<file path="src/rtl/eth_frame_log_pkg.sv">
// Shared definitions for the frame log arbiter: descriptor field layout,
// header size, FSM state type and the data-word-count helper.
package eth_frame_log_pkg;

    // Descriptor word layout {MATCHED, SIZE, NUMBER, TIMESTAMP}
    localparam int C_CTL_BITS    = 120;
    localparam int C_TS_LSB      = 0;
    localparam int C_TS_MSB      = 63;
    localparam int C_NUM_LSB     = 64;
    localparam int C_NUM_MSB     = 95;
    localparam int C_SIZE_LSB    = 96;
    localparam int C_SIZE_MSB    = 111;
    localparam int C_MATCH_LSB   = 112;
    localparam int C_MATCH_MSB   = 119;

    // Header is the descriptor padded with the source index to 128 bits
    localparam int C_LOG_HDR_BITS = 128;
    localparam int C_SRC_IDX_BITS = 3;

    typedef enum logic [1:0] {
        ST_IDLE,
        ST_HEADER,
        ST_DATA
    } log_arb_state_t;

    // Number of W-bit words needed for a SIZE-byte frame; 17 bits so that
    // SIZE=65535 plus rounding cannot overflow.
    function automatic logic [16:0] data_words(input logic [15:0] size, input int shift);
        logic [16:0] padded;
        padded = {1'b0, size} + ((17'd1 << shift) - 17'd1);
        return padded >> shift;
    endfunction

endpackage

</file>
<file path="src/rtl/eth_frame_log_arbiter_rr.sv">
// Combinational round-robin picker: first requester strictly after the
// pointer, wrapping, returned both one-hot and as an index.
module rr_arbiter
    import eth_frame_log_pkg::*;
#(
    parameter int N = 2
) (
    input  logic [N-1:0]                req,
    input  logic [C_SRC_IDX_BITS-1:0]   ptr,
    output logic [N-1:0]                grant,
    output logic [C_SRC_IDX_BITS-1:0]   grant_idx,
    output logic                        any_req
);

    // Pad requests to 8 entries so a 3-bit index always addresses a real slot
    logic req_arr [8];

    for (genvar gi = 0; gi < 8; gi++) begin : g_req
        if (gi < N) begin : g_real
            assign req_arr[gi] = req[gi];
        end else begin : g_pad
            assign req_arr[gi] = 1'b0;
        end
    end

    logic [C_SRC_IDX_BITS-1:0] cand;

    // Scan offsets from farthest to nearest so the nearest requester wins
    always_comb begin
        grant_idx = '0;
        any_req   = 1'b0;
        cand      = '0;
        for (int off = N; off >= 1; off--) begin
            cand = C_SRC_IDX_BITS'((int'(ptr) + off) % N);
            if (req_arr[cand]) begin
                grant_idx = cand;
                any_req   = 1'b1;
            end
        end
    end

    for (genvar gi = 0; gi < N; gi++) begin : g_grant
        assign grant[gi] = any_req && (grant_idx == C_SRC_IDX_BITS'(gi));
    end

endmodule

</file>
<file path="src/rtl/eth_frame_log_arbiter.sv">
// Merges per-source (descriptor, frame) streams into one log stream:
// round-robin grant, header words then frame words, tlast on the final word.
module eth_frame_log_arbiter
    import eth_frame_log_pkg::*;
#(
    parameter int C_NUM_SOURCES    = 2,
    parameter int C_AXIS_LOG_WIDTH = 64
) (
    input  logic                                      clk,
    input  logic                                      rst_n,
    input  logic                                      enable,
    input  logic [C_CTL_BITS*C_NUM_SOURCES-1:0]       s_axis_ctl_tdata,
    input  logic [C_NUM_SOURCES-1:0]                  s_axis_ctl_tvalid,
    output logic [C_NUM_SOURCES-1:0]                  s_axis_ctl_tready,
    input  logic [C_AXIS_LOG_WIDTH*C_NUM_SOURCES-1:0] s_axis_frame_tdata,
    input  logic [C_NUM_SOURCES-1:0]                  s_axis_frame_tvalid,
    output logic [C_NUM_SOURCES-1:0]                  s_axis_frame_tready,
    output logic [C_AXIS_LOG_WIDTH-1:0]               m_axis_tdata,
    output logic                                      m_axis_tlast,
    output logic                                      m_axis_tvalid,
    input  logic                                      m_axis_tready,
    output logic [31:0]                               packet_count
);

    localparam int N   = C_NUM_SOURCES;
    localparam int W   = C_AXIS_LOG_WIDTH;
    localparam int BSH = $clog2(W / 8);
    localparam int H   = C_LOG_HDR_BITS / W;
    localparam logic [1:0] LAST_HDR = 2'(H - 1);
    localparam logic [C_SRC_IDX_BITS-1:0] PTR_INIT = C_SRC_IDX_BITS'(N - 1);

    log_arb_state_t state_reg, state_next;

    logic [C_SRC_IDX_BITS-1:0] ptr_reg;
    logic [C_SRC_IDX_BITS-1:0] grant_idx_reg;
    logic [N-1:0]              grant_oh_reg;
    logic [C_CTL_BITS-1:0]     ctl_reg;
    logic [16:0]               remain_reg;
    logic [1:0]                hdr_idx_reg;

    logic [W-1:0] tdata_reg;
    logic         tvalid_reg;
    logic         tlast_reg;
    logic [31:0]  count_reg;

    // Per-source views padded to 8 so a 3-bit grant index selects directly
    logic [C_CTL_BITS-1:0] ctl_arr   [8];
    logic [W-1:0]          frame_arr [8];
    logic                  fvalid_arr[8];

    for (genvar gi = 0; gi < 8; gi++) begin : g_src
        if (gi < N) begin : g_real
            assign ctl_arr[gi]    = s_axis_ctl_tdata[gi*C_CTL_BITS +: C_CTL_BITS];
            assign frame_arr[gi]  = s_axis_frame_tdata[gi*W +: W];
            assign fvalid_arr[gi] = s_axis_frame_tvalid[gi];
        end else begin : g_pad
            assign ctl_arr[gi]    = '0;
            assign frame_arr[gi]  = '0;
            assign fvalid_arr[gi] = 1'b0;
        end
    end

    // Header split into W-bit words, least-significant word first
    logic [C_LOG_HDR_BITS-1:0] hdr_full;
    logic [W-1:0]              hdr_words [4];

    assign hdr_full = {5'b0, grant_idx_reg, ctl_reg};

    for (genvar gi = 0; gi < 4; gi++) begin : g_hdr
        if (gi < H) begin : g_real
            assign hdr_words[gi] = hdr_full[gi*W +: W];
        end else begin : g_pad
            assign hdr_words[gi] = '0;
        end
    end

    logic [N-1:0]              arb_grant;
    logic [C_SRC_IDX_BITS-1:0] arb_idx;
    logic                      arb_any;

    rr_arbiter #(.N(N)) u_rr (
        .req       (s_axis_ctl_tvalid),
        .ptr       (ptr_reg),
        .grant     (arb_grant),
        .grant_idx (arb_idx),
        .any_req   (arb_any)
    );

    logic         load_en;
    logic         start;
    logic         ctl_pop;
    logic         frame_rdy;
    logic         out_load;
    logic         out_last;
    logic [W-1:0] out_data;

    assign load_en = ~tvalid_reg | m_axis_tready;

    // State register
    always_ff @(posedge clk or negedge rst_n) begin
        if (!rst_n) begin
            state_reg <= ST_IDLE;
        end else begin
            state_reg <= state_next;
        end
    end

    // Next state plus the word to load into the output register this cycle
    always_comb begin
        state_next = state_reg;
        start      = 1'b0;
        ctl_pop    = 1'b0;
        frame_rdy  = 1'b0;
        out_load   = 1'b0;
        out_last   = 1'b0;
        out_data   = '0;
        case (state_reg)
            ST_IDLE: begin
                if (enable && arb_any) begin
                    start      = 1'b1;
                    state_next = ST_HEADER;
                end
            end
            ST_HEADER: begin
                if (load_en) begin
                    out_load = 1'b1;
                    out_data = hdr_words[hdr_idx_reg];
                    if (hdr_idx_reg == LAST_HDR) begin
                        ctl_pop    = 1'b1;
                        out_last   = (remain_reg == 17'd0);
                        state_next = (remain_reg == 17'd0) ? ST_IDLE : ST_DATA;
                    end
                end
            end
            ST_DATA: begin
                frame_rdy = load_en;
                if (load_en && fvalid_arr[grant_idx_reg]) begin
                    out_load = 1'b1;
                    out_data = frame_arr[grant_idx_reg];
                    out_last = (remain_reg == 17'd1);
                    if (remain_reg == 17'd1) begin
                        state_next = ST_IDLE;
                    end
                end
            end
            default: state_next = ST_IDLE;
        endcase
    end

    // Grant bookkeeping: latch winner and its descriptor, count header/data words
    always_ff @(posedge clk or negedge rst_n) begin
        if (!rst_n) begin
            ptr_reg       <= PTR_INIT;
            grant_idx_reg <= '0;
            grant_oh_reg  <= '0;
            ctl_reg       <= '0;
            remain_reg    <= '0;
            hdr_idx_reg   <= '0;
        end else begin
            if (start) begin
                ptr_reg       <= arb_idx;
                grant_idx_reg <= arb_idx;
                grant_oh_reg  <= arb_grant;
                ctl_reg       <= ctl_arr[arb_idx];
                remain_reg    <= data_words(ctl_arr[arb_idx][C_SIZE_MSB:C_SIZE_LSB], BSH);
                hdr_idx_reg   <= '0;
            end else if (state_reg == ST_HEADER && load_en) begin
                hdr_idx_reg <= hdr_idx_reg + 2'd1;
            end else if (state_reg == ST_DATA && out_load) begin
                remain_reg <= remain_reg - 17'd1;
            end
        end
    end

    // Output register: refill whenever empty or being accepted, else hold
    always_ff @(posedge clk or negedge rst_n) begin
        if (!rst_n) begin
            tdata_reg  <= '0;
            tvalid_reg <= 1'b0;
            tlast_reg  <= 1'b0;
        end else if (load_en) begin
            tvalid_reg <= out_load;
            tlast_reg  <= out_load & out_last;
            if (out_load) begin
                tdata_reg <= out_data;
            end
        end
    end

    // Count packets as their tlast word is accepted downstream
    always_ff @(posedge clk or negedge rst_n) begin
        if (!rst_n) begin
            count_reg <= '0;
        end else if (tvalid_reg && m_axis_tready && tlast_reg) begin
            count_reg <= count_reg + 32'd1;
        end
    end

    assign s_axis_ctl_tready   = ctl_pop   ? grant_oh_reg : '0;
    assign s_axis_frame_tready = frame_rdy ? grant_oh_reg : '0;
    assign m_axis_tdata        = tdata_reg;
    assign m_axis_tvalid       = tvalid_reg;
    assign m_axis_tlast        = tlast_reg;
    assign packet_count        = count_reg;

endmodule

</file>
<file path="config.mk">
export PLATFORM = asap7
export DESIGN_NAME = eth_frame_log_arbiter
export DESIGN_NICKNAME = d
export VERILOG_FILES = /design/src/rtl/eth_frame_log_pkg.sv /design/src/rtl/eth_frame_log_arbiter_rr.sv /design/src/rtl/eth_frame_log_arbiter.sv
export SDC_FILE = /design/constraint.sdc
export NUM_CORES = 1
export LEC_CHECK = 0
export ABC_AREA = 1
export ABC_CLOCK_PERIOD_IN_PS = 420
export BUFFER_PORTS_ARGS = -buffer_cell BUFx2_ASAP7_75t_R
export CORE_ASPECT_RATIO = 1.2
export CORE_MARGIN = 1.2
export CORE_UTILIZATION = 54
export CORNER = TC
export DETAILED_ROUTE_END_ITERATION = 8
export GPL_TIMING_DRIVEN = 0
export PLACE_DENSITY = 0.86
export SYNTH_ARGS = -nofsm -noshare
export SYNTH_HDL_FRONTEND = slang
export SYNTH_SLANG_ARGS = --single-unit
</file>
<file path="constraint.sdc">
# times in ps, capacitances in fF
create_clock -name clk -period 420 [get_ports clk]
set_input_delay 42 -clock clk [delete_from_list [all_inputs] [get_ports clk]]
set_output_delay 42 -clock clk [all_outputs]
set_load 10 [all_outputs]
</file>
==> flow_metrics.py, run 1 <==
metrics = {
    "setup_path": {
        "rrSetupSlack_ps": 50,
        "setup.worst_path.class": "reg2out",
        "rr_worst_depth": 7,
        "start_kind": "flop",
        "path_max_fanout": 10,
        "endpoint_kind": "output pin",
        "arrival_ps": 352,
        "required_ps": 378,
    },
    "floorplanning": {
        "die_x_um": 20.7,
        "core_um2": 394,
        "die_h_um": 24.4,
        "dieArea_um2": 505,
        "num_rows": 80,
        "io-pin-count": 478,
        "initial_core_util_pct": 55.2,
    },
    "timing": {
        "max_freq_mhz": 2540,
        "hold_viol": 0,
        "rsz0062_at_grt": "no",
        "tightestPinTransition_ps": 281,
        "fin_crit_sh_pct": 93.7,
        "setup_viol": 0,
        "finalMaxSlewViolations": 0,
        "setup_ws_ps": 26.4,
        "skew_ps": 7.97,
        "post-route-min-period_ps": 394,
        "slew_headroom_pct": 12.2,
        "hold_ws_ps": 4.19,
        "setup_tns_ps": 0,
    },
    "routing": {
        "vias": 19700,
        "wl_m2_um": 1970,
        "avgViaCountPerCell": 7.29,
        "firstDrtPassIters": 4,
        "wl_per_cell_um": 2.55,
        "wl_um": 6880,
        "drt-initial-drc-count": 568,
        "post-route-drc-count": 0,
        "wl_m3_um": 3240,
        "wl_m4_um": 1240,
        "ant_nets": 0,
    },
    "clocking": {
        "clock_sinks": 242,
        "cts_buffer_depth": 3,
        "cts_buffers": 14,
        "cts_root_buf": "BUFx8",
        "insertion_delay_ps": 86,
        "cts-htree-levels": 1,
        "cts.clk_slew.worst_paths_ps": 22,
        "cts_tree": "built",
    },
    "power": {
        "clockPowerShare_pct": 12.9,
        "sw_frac_of_total_pct": 42.7,
        "p_comb_share_pct": 56.3,
        "seqPwrFrac_pct": 30.7,
        "irDropWorstVdd_mv": 5.42,
        "p_sw_uw": 1630,
        "p_leak_uw": 0.208,
        "cellPowerDensity_mw_per_mm2": 13500,
        "power.internal_uw": 2180,
    },
    "yosys": {
        "synth_comb_area_leader": "compound AO/OA/AOI/OAI gates",
        "synth-simple-area-share_pct": 19.0,
        "yosysSeqAreaShare_pct": 42.2,
        "synth_fa_ha_area_share_pct": 0,
        "ys_seq_elements": 242,
        "ys.warnings.count": 1,
        "synth_cells": 1688,
        "async_flop_share_pct": 100,
        "synth_compound_area_share_pct": 27.5,
        "syn_area_um2": 217,
        "synth.avg_cell_area_um2": 0.129,
        "synth_xor_area_share_pct": 2.14,
        "synthDistinctLibCells": 28,
        "ys.flop_type": "DFFASRHQNx1",
    },
    "hold_path": {
        "hold_class": "in2reg",
        "whs_path_depth": 5,
    },
    "global_route": {
        "grt_pass1_vias": 18100,
        "grt_pass1_wl_um": 10000,
        "grt_overflow": 0,
        "grtUsageTotal_pct": 15.8,
        "grt_start_max_net_pins": 94,
    },
    "finish": {
        "num-fill-cells": 1938,
        "layout-drive-gt1-share_pct": 40.0,
        "multi_input_area_um2": 106,
        "largest_reg_flops": 120,
        "finalCoreUtilization_pct": 71.5,
        "final_common_cell": "BUFx2",
        "regArea_um2": 91.7,
        "diodes": 0,
        "final_cell_mix": "681 x BUFx2, 339 x AO21x1, 249 x INVx1",
        "area_growth_pct": 29.6,
        "nNetsFinal": 2908,
    },
    "place": {
        "dp_slack_ps": 64.4,
        "gp_congestion": 0.628,
        "place_hpwl_um": 5400,
        "place.port_buffers": 477,
    },
    "run_status": {
        "status": "finished, final reports clean",
    },
    "job": {
        "cap_violations": 0,
    },
}
==> final cells by class <==
class / instances / share of cell area, %
buffer: 110 / 3.07
clock buffer: 19 / 1.74
clock inverter: 5 / 0.160
inverter: 252 / 3.93
multi-input combinational: 1082 / 37.6
sequential: 242 / 32.6
tap: 160 / 1.66
tie: 242 / 3.76
timing repair buffer: 588 / 15.5
==> routing by layer <==
metal / track usage (%) / part of all wire [%] / vias up
M1: - / - / 7001
M6: 0 / 0 / 0
M3: 32.3 / 47 / 2130
M5: 5.32 / 6.2 / 2
M7: 0 / 0 / -
M4: 6.16 / 18 / 293
M2: 33.9 / 29 / 10300
==> logic make-up (layout without fill, tap and decap cells) <==
logic type,after synthesis,count (layout)
flip-flops,242,242
buffers and inverters,363,974
other,1,242
XOR/XNOR,29,29
AND/OR/NAND/NOR,451,451
AO/OA/AOI/OAI,602,602
==> power by group through the flow <==
stage	clock, µW	combinational [µW]	sequential (µW)
finish	493	2150	1170
global route	511	2210	1180
CTS	492	2120	1170
detailed placement	0	2100	1180
global placement	0	2070	1180
floorplan	0	1700	1160
==> Yosys cell counts, drive strengths merged (5+ instances only) <==
cell	instances	area share, %
AND2	100	4.0
AND3	68	2.7
AND4	10	0.47
AO21	339	14
AO221	57	3.8
AOI21	34	1.8
BUF	111	4.0
DFFASRHQN	242	42
INV	252	5.1
NAND2	116	4.8
NAND3	12	0.89
NOR2	119	4.9
NOR3	5	0.37
OA21	152	7.1
OAI21	19	1.0
OR3	15	0.60
XOR2	29	2.1
==> worst max-delay path, cell delays in order, from the launching register on <==
cell and delay [ps]:
DFFASRHQNx1 66, INVx1 22, NOR2x1 54, BUFx2 51, AND3x1 31, BUFx2 39
==> per-stage QoR <==
step	total power, µW	cells	area (µm²)
after global placement	3260	2566	267
after global routing	3900	2700	282
final	3810	2700	282
after floorplan	2860	1929	228
after CTS	3790	2699	282
after detailed placement	3290	2568	268
==> path summary, 6_finish.rpt <==
kind	startpoint	endpoint
max in group asynchronous	rst_n	m_axis_tdata[6]$_DFFE_PN0P_
hold reg to reg	grant_oh_reg[0]$_DFFE_PN0P_	grant_oh_reg[0]$_DFFE_PN0P_
hold / removal	s_axis_frame_tdata[62]	m_axis_tdata[62]$_DFFE_PN0P_
setup reg to reg	state_reg[0]$_DFFE_PN0P_	ctl_reg[40]$_DFFE_PN0P_
setup / recovery	state_reg[0]$_DFFE_PN0P_	s_axis_frame_tready[1]
min in group asynchronous	rst_n	ptr_reg[0]$_DFFE_PN1P_
==> what timing repair did <==
item | CTS | global route
endpoints found under the setup margin | 0 | 1
setup buffers | 0 | 0
hold buffers | 107 | 2
endpoints found under the hold margin | 168 | 2
(Power assumes the default switching activity.)
==> run 2, diff against run 1 <==
--- a/config.mk
+++ b/config.mk
@@ -5,7 +5,6 @@
 export SDC_FILE = /design/constraint.sdc
 export NUM_CORES = 1
 export LEC_CHECK = 0
-export ABC_AREA = 1
 export ABC_CLOCK_PERIOD_IN_PS = 420
 export BUFFER_PORTS_ARGS = -buffer_cell BUFx2_ASAP7_75t_R
 export CORE_ASPECT_RATIO = 1.2
@@ -14,7 +13,9 @@
 export CORNER = TC
 export DETAILED_ROUTE_END_ITERATION = 8
 export GPL_TIMING_DRIVEN = 0
-export PLACE_DENSITY = 0.86
+export PLACE_DENSITY = 0.85
 export SYNTH_ARGS = -nofsm -noshare
 export SYNTH_HDL_FRONTEND = slang
+export SYNTH_HIERARCHICAL = 1
+export SYNTH_MINIMUM_KEEP_SIZE = 0
 export SYNTH_SLANG_ARGS = --single-unit
==> run 2 against run 1 <==
  * Worst hold slack worse by 2.2 ps
  * Global-route usage fell by 0.88 points
  * Via count is 1.7% lower
  * Synthesized cell count up 4.4%
  * Register-to-register slack worse by 45 ps
  * Fmax fell by 5.1%
  * Combinational power shrank 78%
  * Sequential power fell by 52%
  * Non-clock buffer count down 71
  * First-iteration DRC count down 17%
  * Worst setup slack got worse by 21 ps
  * Critical path type is now reg2reg
  * Largest power group is now registers
==> flow_metrics.py, run 2 <==
metrics = {
    "timing": {
        "fin_crit_sh_pct": 98.8,
        "slew_headroom_pct": 20.6,
        "setup_ws_ps": 5.09,
        "tightestPinTransition_ps": 254,
        "max_freq_mhz": 2410,
        "skew_ps": 7.71,
        "post-route-min-period_ps": 415,
        "setup_viol": 0,
        "hold_viol": 0,
        "finalMaxSlewViolations": 0,
        "rsz0062_at_grt": "yes",
    },
    "setup_path": {
        "cp-startpoint": "ptr_reg[0]$_DFFE_PN1P_",
        "arrival_ps": 478,
        "cp-endpoint": "remain_reg[10]$_DFFE_PN0P_",
        "rr_worst_depth": 12,
        "rr_startpoint": "ptr_reg[0]$_DFFE_PN1P_",
        "setup.worst_path.class": "reg2reg",
        "path_max_fanout": 10,
        "start_kind": "flop",
        "r2r_end": "remain_reg[10]$_DFFE_PN0P_",
        "endpoint_kind": "flop",
        "rrSetupSlack_ps": 5,
        "required_ps": 483,
    },
    "yosys": {
        "ys_seq_elements": 245,
        "synth_top_area_share_pct": 42.1,
        "ys.warnings.count": 33,
        "synth_cells": 1763,
        "synthDistinctLibCells": 33,
        "post-synth-top-count-cell": "AO21x1",
        "synth-simple-area-share_pct": 22.8,
        "ys_top_cells_by_area": "DFFASRHQNx1 42%, AO21x1 15%, AND2x2 8.5%",
        "yosysSeqAreaShare_pct": 42.1,
        "yosys.area.top_type": "DFFASRHQNx1",
        "async_flop_share_pct": 100,
        "synth_fa_ha_area_share_pct": 0,
        "synth_xor_area_share_pct": 3.57,
        "syn_area_um2": 221,
        "synth.avg_cell_area_um2": 0.125,
        "synth_comb_area_leader": "simple AND/OR/NAND/NOR gates",
        "ys.flop_type": "DFFASRHQNx1",
        "synth_compound_area_share_pct": 21.5,
        "netlist_top_cells_count": "377 x AO21x1, 287 x INVx1, 245 x DFFASRHQNx1, 215 x AND2x2",
    },
    "finish": {
        "final_common_cell": "BUFx2",
        "nNetsFinal": 2897,
        "area_growth_pct": 26.6,
        "final_cell_mix": "609 x BUFx2, 376 x AO21x1, 286 x INVx1",
        "diodes": 0,
        "design_area_um2": 279,
        "layout-drive-gt1-share_pct": 37.6,
        "finalCoreUtilization_pct": 69.6,
        "num-fill-cells": 2122,
        "stdcell_count": 2691,
        "largest_reg_flops": 120,
    },
    "routing": {
        "wl_per_cell_um": 2.45,
        "post-route-drc-count": 0,
        "ant_nets": 0,
        "wl_um": 6590,
        "vias": 19400,
        "avgViaCountPerCell": 7.19,
        "drt-initial-drc-count": 472,
        "wl_m3_um": 3160,
        "firstDrtPassIters": 5,
        "wl_m2_um": 2020,
        "wl_m4_um": 1020,
    },
    "clocking": {
        "cts_buffer_depth": 3,
        "cts_buffers": 15,
        "cts_tree": "built",
        "cts_root_buf": "BUFx8",
        "clock_sinks": 245,
        "insertion_delay_ps": 84,
        "cts.clk_slew.worst_paths_ps": 21,
        "cts-htree-levels": 1,
    },
    "global_route": {
        "grt_overflow": 0,
        "grt_start_max_net_pins": 99,
        "grt_pass1_vias": 17700,
        "grt_pass1_wl_um": 9730,
        "grtUsageTotal_pct": 14.9,
    },
    "run_status": {
        "status": "finished, final reports clean",
    },
    "power": {
        "cellPowerDensity_mw_per_mm2": 5480,
        "p_total_uw": 1530,
        "irDropWorstVdd_mv": 3.58,
        "p_leak_uw": 0.223,
    },
    "floorplanning": {
        "num_rows": 81,
        "die_h_um": 24.5,
        "dieArea_um2": 512,
        "die_x_um": 20.9,
        "core_um2": 402,
        "io-pin-count": 478,
        "initial_core_util_pct": 55.0,
    },
    "hold_path": {
        "hold_class": "in2reg",
    },
    "job": {
        "cap_violations": 0,
    },
    "place": {
        "dpl_cell_area_um2": 272,
        "placed_cells": 2649,
        "gp_congestion": 0.638,
        "place.port_buffers": 477,
        "dp_slack_ps": -19.3,
        "place_hpwl_um": 5250,
    },
}
[run 2: worst max-delay path: stages (launching register included)]
cell         delay, ps
DFFASRHQNx1         70
INVx1               22
AOI21x1             14
BUFx2               27
INVx1               19
BUFx6f              25
AO21x2              28
OA31x2              37
AND4x1              32
BUFx3               28
AND4x1              38
XNOR2x2             38
AOI21x1             13
[run 2: worst min-delay path by stage]
stage | start | end | cells past startpoint
floorplan | rst_n | ptr_reg[0]$_DFFE_PN1P_ | 0
global placement | m_axis_tdata[60]$_DFFE_PN0P_ | m_axis_tdata[60]$_DFFE_PN0P_ | 1
detailed placement | rst_n | packet_count[13]$_DFFE_PN0P_ | 1
CTS | s_axis_frame_tdata[71] | m_axis_tdata[7]$_DFFE_PN0P_ | 3
global route | s_axis_frame_tdata[84] | m_axis_tdata[20]$_DFFE_PN0P_ | 3
finish | s_axis_frame_tdata[107] | m_axis_tdata[43]$_DFFE_PN0P_ | 3
[run 2: routing by layer]
metal / share of wire, % / GRT usage (%) / up-vias
M1: - / - / 7052
M2: 31 / 33.0 / 10100
M3: 48 / 30.4 / 1837
M4: 16 / 4.47 / 349
M5: 5.9 / 5.32 / 4
M6: 0 / 0 / 0
M7: 0 / 0 / -
[run 2: kinds of logic after synthesis]
logic type	count (synthesis)
flip-flops	245
buffers and inverters	419
AND/OR/NAND/NOR	565
XOR/XNOR	49
other	2
AO/OA/AOI/OAI	483
[run 2: cell type report]
cell class / instances / area (µm²) / area share (%)
plain buffers: 131 / 9.77 / 3.50
clock buffers: 19 / 5.00 / 1.79
clock inverters: 6 / 0.744 / 0.266
inverters: 288 / 12.6 / 4.52
multi-input cells: 1097 / 106 / 37.8
flip-flops and latches: 245 / 92.9 / 33.2
well taps: 162 / 4.72 / 1.69
tie cells: 247 / 10.8 / 3.87
repair buffers: 496 / 37.1 / 13.3
[run 2: timing repair]
action | 4_1_cts | 5_1_grt
hold buffers | 6 | 4
pin swaps | 1 | 2
setup endpoints to repair | 68 | 52
setup buffers | 2 | 5
hold endpoints to repair | 59 | 4
resized for setup | 10 | 6
[run 2: stage by stage]
step / TNS (ps) / hold WS [ps]
2_1_floorplan: 0 / 15.3
3_3_place_gp: -12745 / 57.9
3_5_place_dp: -101 / 56.1
4_1_cts: 0 / 0.0930
5_1_grt: -1.58 / 0.464
6_report: 0 / 2.02
[run 2: report_power, final]
| group | total, µW | switching (µW) | internal, µW |
|---|---|---|---|
| sequential | 560 | 34.2 | 525 |
| combinational | 465 | 274 | 191 |
| clock | 506 | 249 | 257 |
==> run 3, diff against run 2 <==
--- a/config.mk
+++ b/config.mk
@@ -13,7 +13,7 @@
 export CORNER = TC
 export DETAILED_ROUTE_END_ITERATION = 8
 export GPL_TIMING_DRIVEN = 0
-export PLACE_DENSITY = 0.85
+export PLACE_DENSITY_LB_ADDON = 0.1
 export SYNTH_ARGS = -nofsm -noshare
 export SYNTH_HDL_FRONTEND = slang
 export SYNTH_HIERARCHICAL = 1
==> run 3 against run 2 <==
  * Total power rose by 0.25%
  * Critical path type unchanged
  * Via count down 1.6%
  * Largest power group unchanged
  * Cell area about the same
  * Non-clock buffer count fell by 2
  * Cell count is essentially flat
  * Critical endpoint is now remain_reg[12]$_DFFE_PN0P_
  * Core utilization decreased by 0.054 points
  * Worst hold slack better by 0.17 ps
  * Combinational power is essentially flat
==> flow_metrics.py, run 3 (same netlist as run 2, synthesis figures left out) <==
metrics = {
    "setup_path": {
        "slowest_delay_ps": 70,
        "cp-endpoint": "remain_reg[12]$_DFFE_PN0P_",
        "rr_startpoint": "ptr_reg[0]$_DFFE_PN1P_",
        "required_ps": 484,
        "rrSetupSlack_ps": 7,
        "rr_worst_depth": 12,
        "start_kind": "flop",
        "path_cells": "INVx1 -> AOI21x1 -> BUFx2 -> INVx1 -> BUFx6f -> AO21x2 -> OA31x2 -> AND4x1 -> BUFx3 -> AND4x1 -> XOR2x2 -> OA22x2",
        "setup.worst_path.class": "reg2reg",
        "r2r_end": "remain_reg[12]$_DFFE_PN0P_",
        "arrival_ps": 477,
        "crit_path_top_delay_cell": "DFFASRHQNx1",
        "cp-startpoint": "ptr_reg[0]$_DFFE_PN1P_",
        "endpoint_kind": "flop",
        "path_max_fanout": 10,
    },
    "finish": {
        "num-fill-cells": 2303,
        "largest_reg_flops": 120,
        "regArea_um2": 92.9,
        "layout-drive-gt1-share_pct": 37.6,
        "area_growth_pct": 26.5,
        "final_common_cell": "BUFx2",
        "finalCoreUtilization_pct": 69.5,
        "multi_input_area_um2": 106,
        "final_cell_mix": "605 x BUFx2, 376 x AO21x1, 286 x INVx1",
        "diodes": 0,
        "nNetsFinal": 2895,
    },
    "floorplanning": {
        "num_rows": 81,
        "initial_core_util_pct": 55.0,
        "core_um2": 402,
        "die_x_um": 20.9,
        "die_h_um": 24.5,
        "io-pin-count": 478,
        "dieArea_um2": 512,
    },
    "place": {
        "place_hpwl_um": 5250,
        "gp_congestion": 0.619,
        "dp_slack_ps": -12.1,
        "place.port_buffers": 477,
    },
    "clocking": {
        "cts_root_buf": "BUFx8",
        "cts_tree": "built",
        "cts_buffers": 15,
        "clock_sinks": 245,
        "cts.clk_slew.worst_paths_ps": 20,
        "cts_buffer_depth": 3,
        "cts-htree-levels": 1,
        "insertion_delay_ps": 83,
    },
    "timing": {
        "finalMaxSlewViolations": 0,
        "setup_viol": 0,
        "max_freq_mhz": 2420,
        "post-route-min-period_ps": 413,
        "setup_tns_ps": 0,
        "fin_crit_sh_pct": 98.4,
        "slew_headroom_pct": 43.4,
        "tightestPinTransition_ps": 181,
        "hold_viol": 0,
        "skew_ps": 7.79,
        "setup_ws_ps": 6.83,
    },
    "routing": {
        "firstDrtPassIters": 4,
        "avgViaCountPerCell": 7.08,
        "wl_per_cell_um": 2.44,
        "post-route-drc-count": 0,
        "wl_um": 6570,
        "vias": 19000,
        "drt-initial-drc-count": 467,
        "ant_nets": 0,
    },
    "power": {
        "irDropWorstVdd_mv": 3.12,
        "cellPowerDensity_mw_per_mm2": 5500,
        "p_leak_uw": 0.224,
    },
    "global_route": {
        "grt_pass1_wl_um": 9710,
        "grt_overflow": 0,
        "grtUsageTotal_pct": 14.8,
        "grt_pass1_vias": 17800,
        "grt_start_max_net_pins": 100,
    },
    "job": {
        "cap_violations": 0,
    },
    "run_status": {
        "status": "finished, final reports clean",
    },
    "hold_path": {
        "hold_class": "in2reg",
    },
}
## run 3: changes by cell type in the layout (fill, tap and decap cells not counted), moves of 2 or more
cell / change
BUFx3: +3
BUFx2: -4
INVx3: -3
BUFx8: +2
## run 3: worst max-delay path: cells and delay by family (launching register included)
family                 cells  cell delay, ps
buffers and inverters      5             118
AO/OA/AOI/OAI              4             100
AND/OR/NAND/NOR            2              75
flip-flops                 1              70
XOR/XNOR                   1              26
## run 3: how the worst min path moves through the flow
stage	from	to	slack (ps)	depth (start not counted)
CTS	s_axis_frame_tdata[74]	m_axis_tdata[10]$_DFFE_PN0P_	1	3
global route	s_axis_frame_tdata[104]	m_axis_tdata[40]$_DFFE_PN0P_	0.4	3
floorplan	rst_n	ptr_reg[0]$_DFFE_PN1P_	15	0
detailed placement	rst_n	m_axis_tdata[13]$_DFFE_PN0P_	51	1
global placement	m_axis_tdata[62]$_DFFE_PN0P_	m_axis_tdata[62]$_DFFE_PN0P_	58	1
finish	s_axis_frame_tdata[104]	m_axis_tdata[40]$_DFFE_PN0P_	2	3
## run 3: repair_timing
action,4_1_cts,5_1_grt
pin swaps,2,1
hold endpoints to repair,71,1
setup buffers,4,5
hold buffers,5,1
endpoints found under the setup margin,34,103
## run 3: layout make-up
class,instances,share of cell area [%]
Buffer,131,3.50
Clock buffer,22,1.91
Clock inverter,3,0.136
Inverter,288,4.52
Multi-Input combinational cell,1097,37.8
Sequential cell,245,33.3
Tap cell,162,1.69
Tie cell,247,3.87
Timing Repair Buffer,494,13.3
## run 3: metrics by stage
step / hold WS (ps) / power, µW / cell area, µm² / cells
after floorplan: 15.3 / 879 / 231 / 2008
after global placement: 58.0 / 1020 / 271 / 2647
after detailed placement: 50.9 / 1030 / 272 / 2649
after CTS: 1.24 / 1530 / 278 / 2683
after global routing: 0.421 / 1570 / 279 / 2689
final: 2.19 / 1540 / 279 / 2689
## run 3: power by group
| part | switching, µW | leakage (µW) | internal [µW] |
|---|---|---|---|
| registers | 34.1 | 0.0400 | 525 |
| logic | 273 | 0.175 | 191 |
| clock network | 244 | 0.00859 | 267 |
## run 3: metal layers
| metal | wire length (µm) | vias to the layer above | global-route usage [%] |
|---|---|---|---|
| M4 | 1000 | 310 | 4.84 |
| M7 | 0 | - | 0 |
| M5 | 376 | 2 | 4.81 |
| M1 | - | 7048 | - |
| M6 | 0 | 0 | 0 |
| M3 | 3130 | 1713 | 30.4 |
| M2 | 2070 | 9971 | 32.7 |
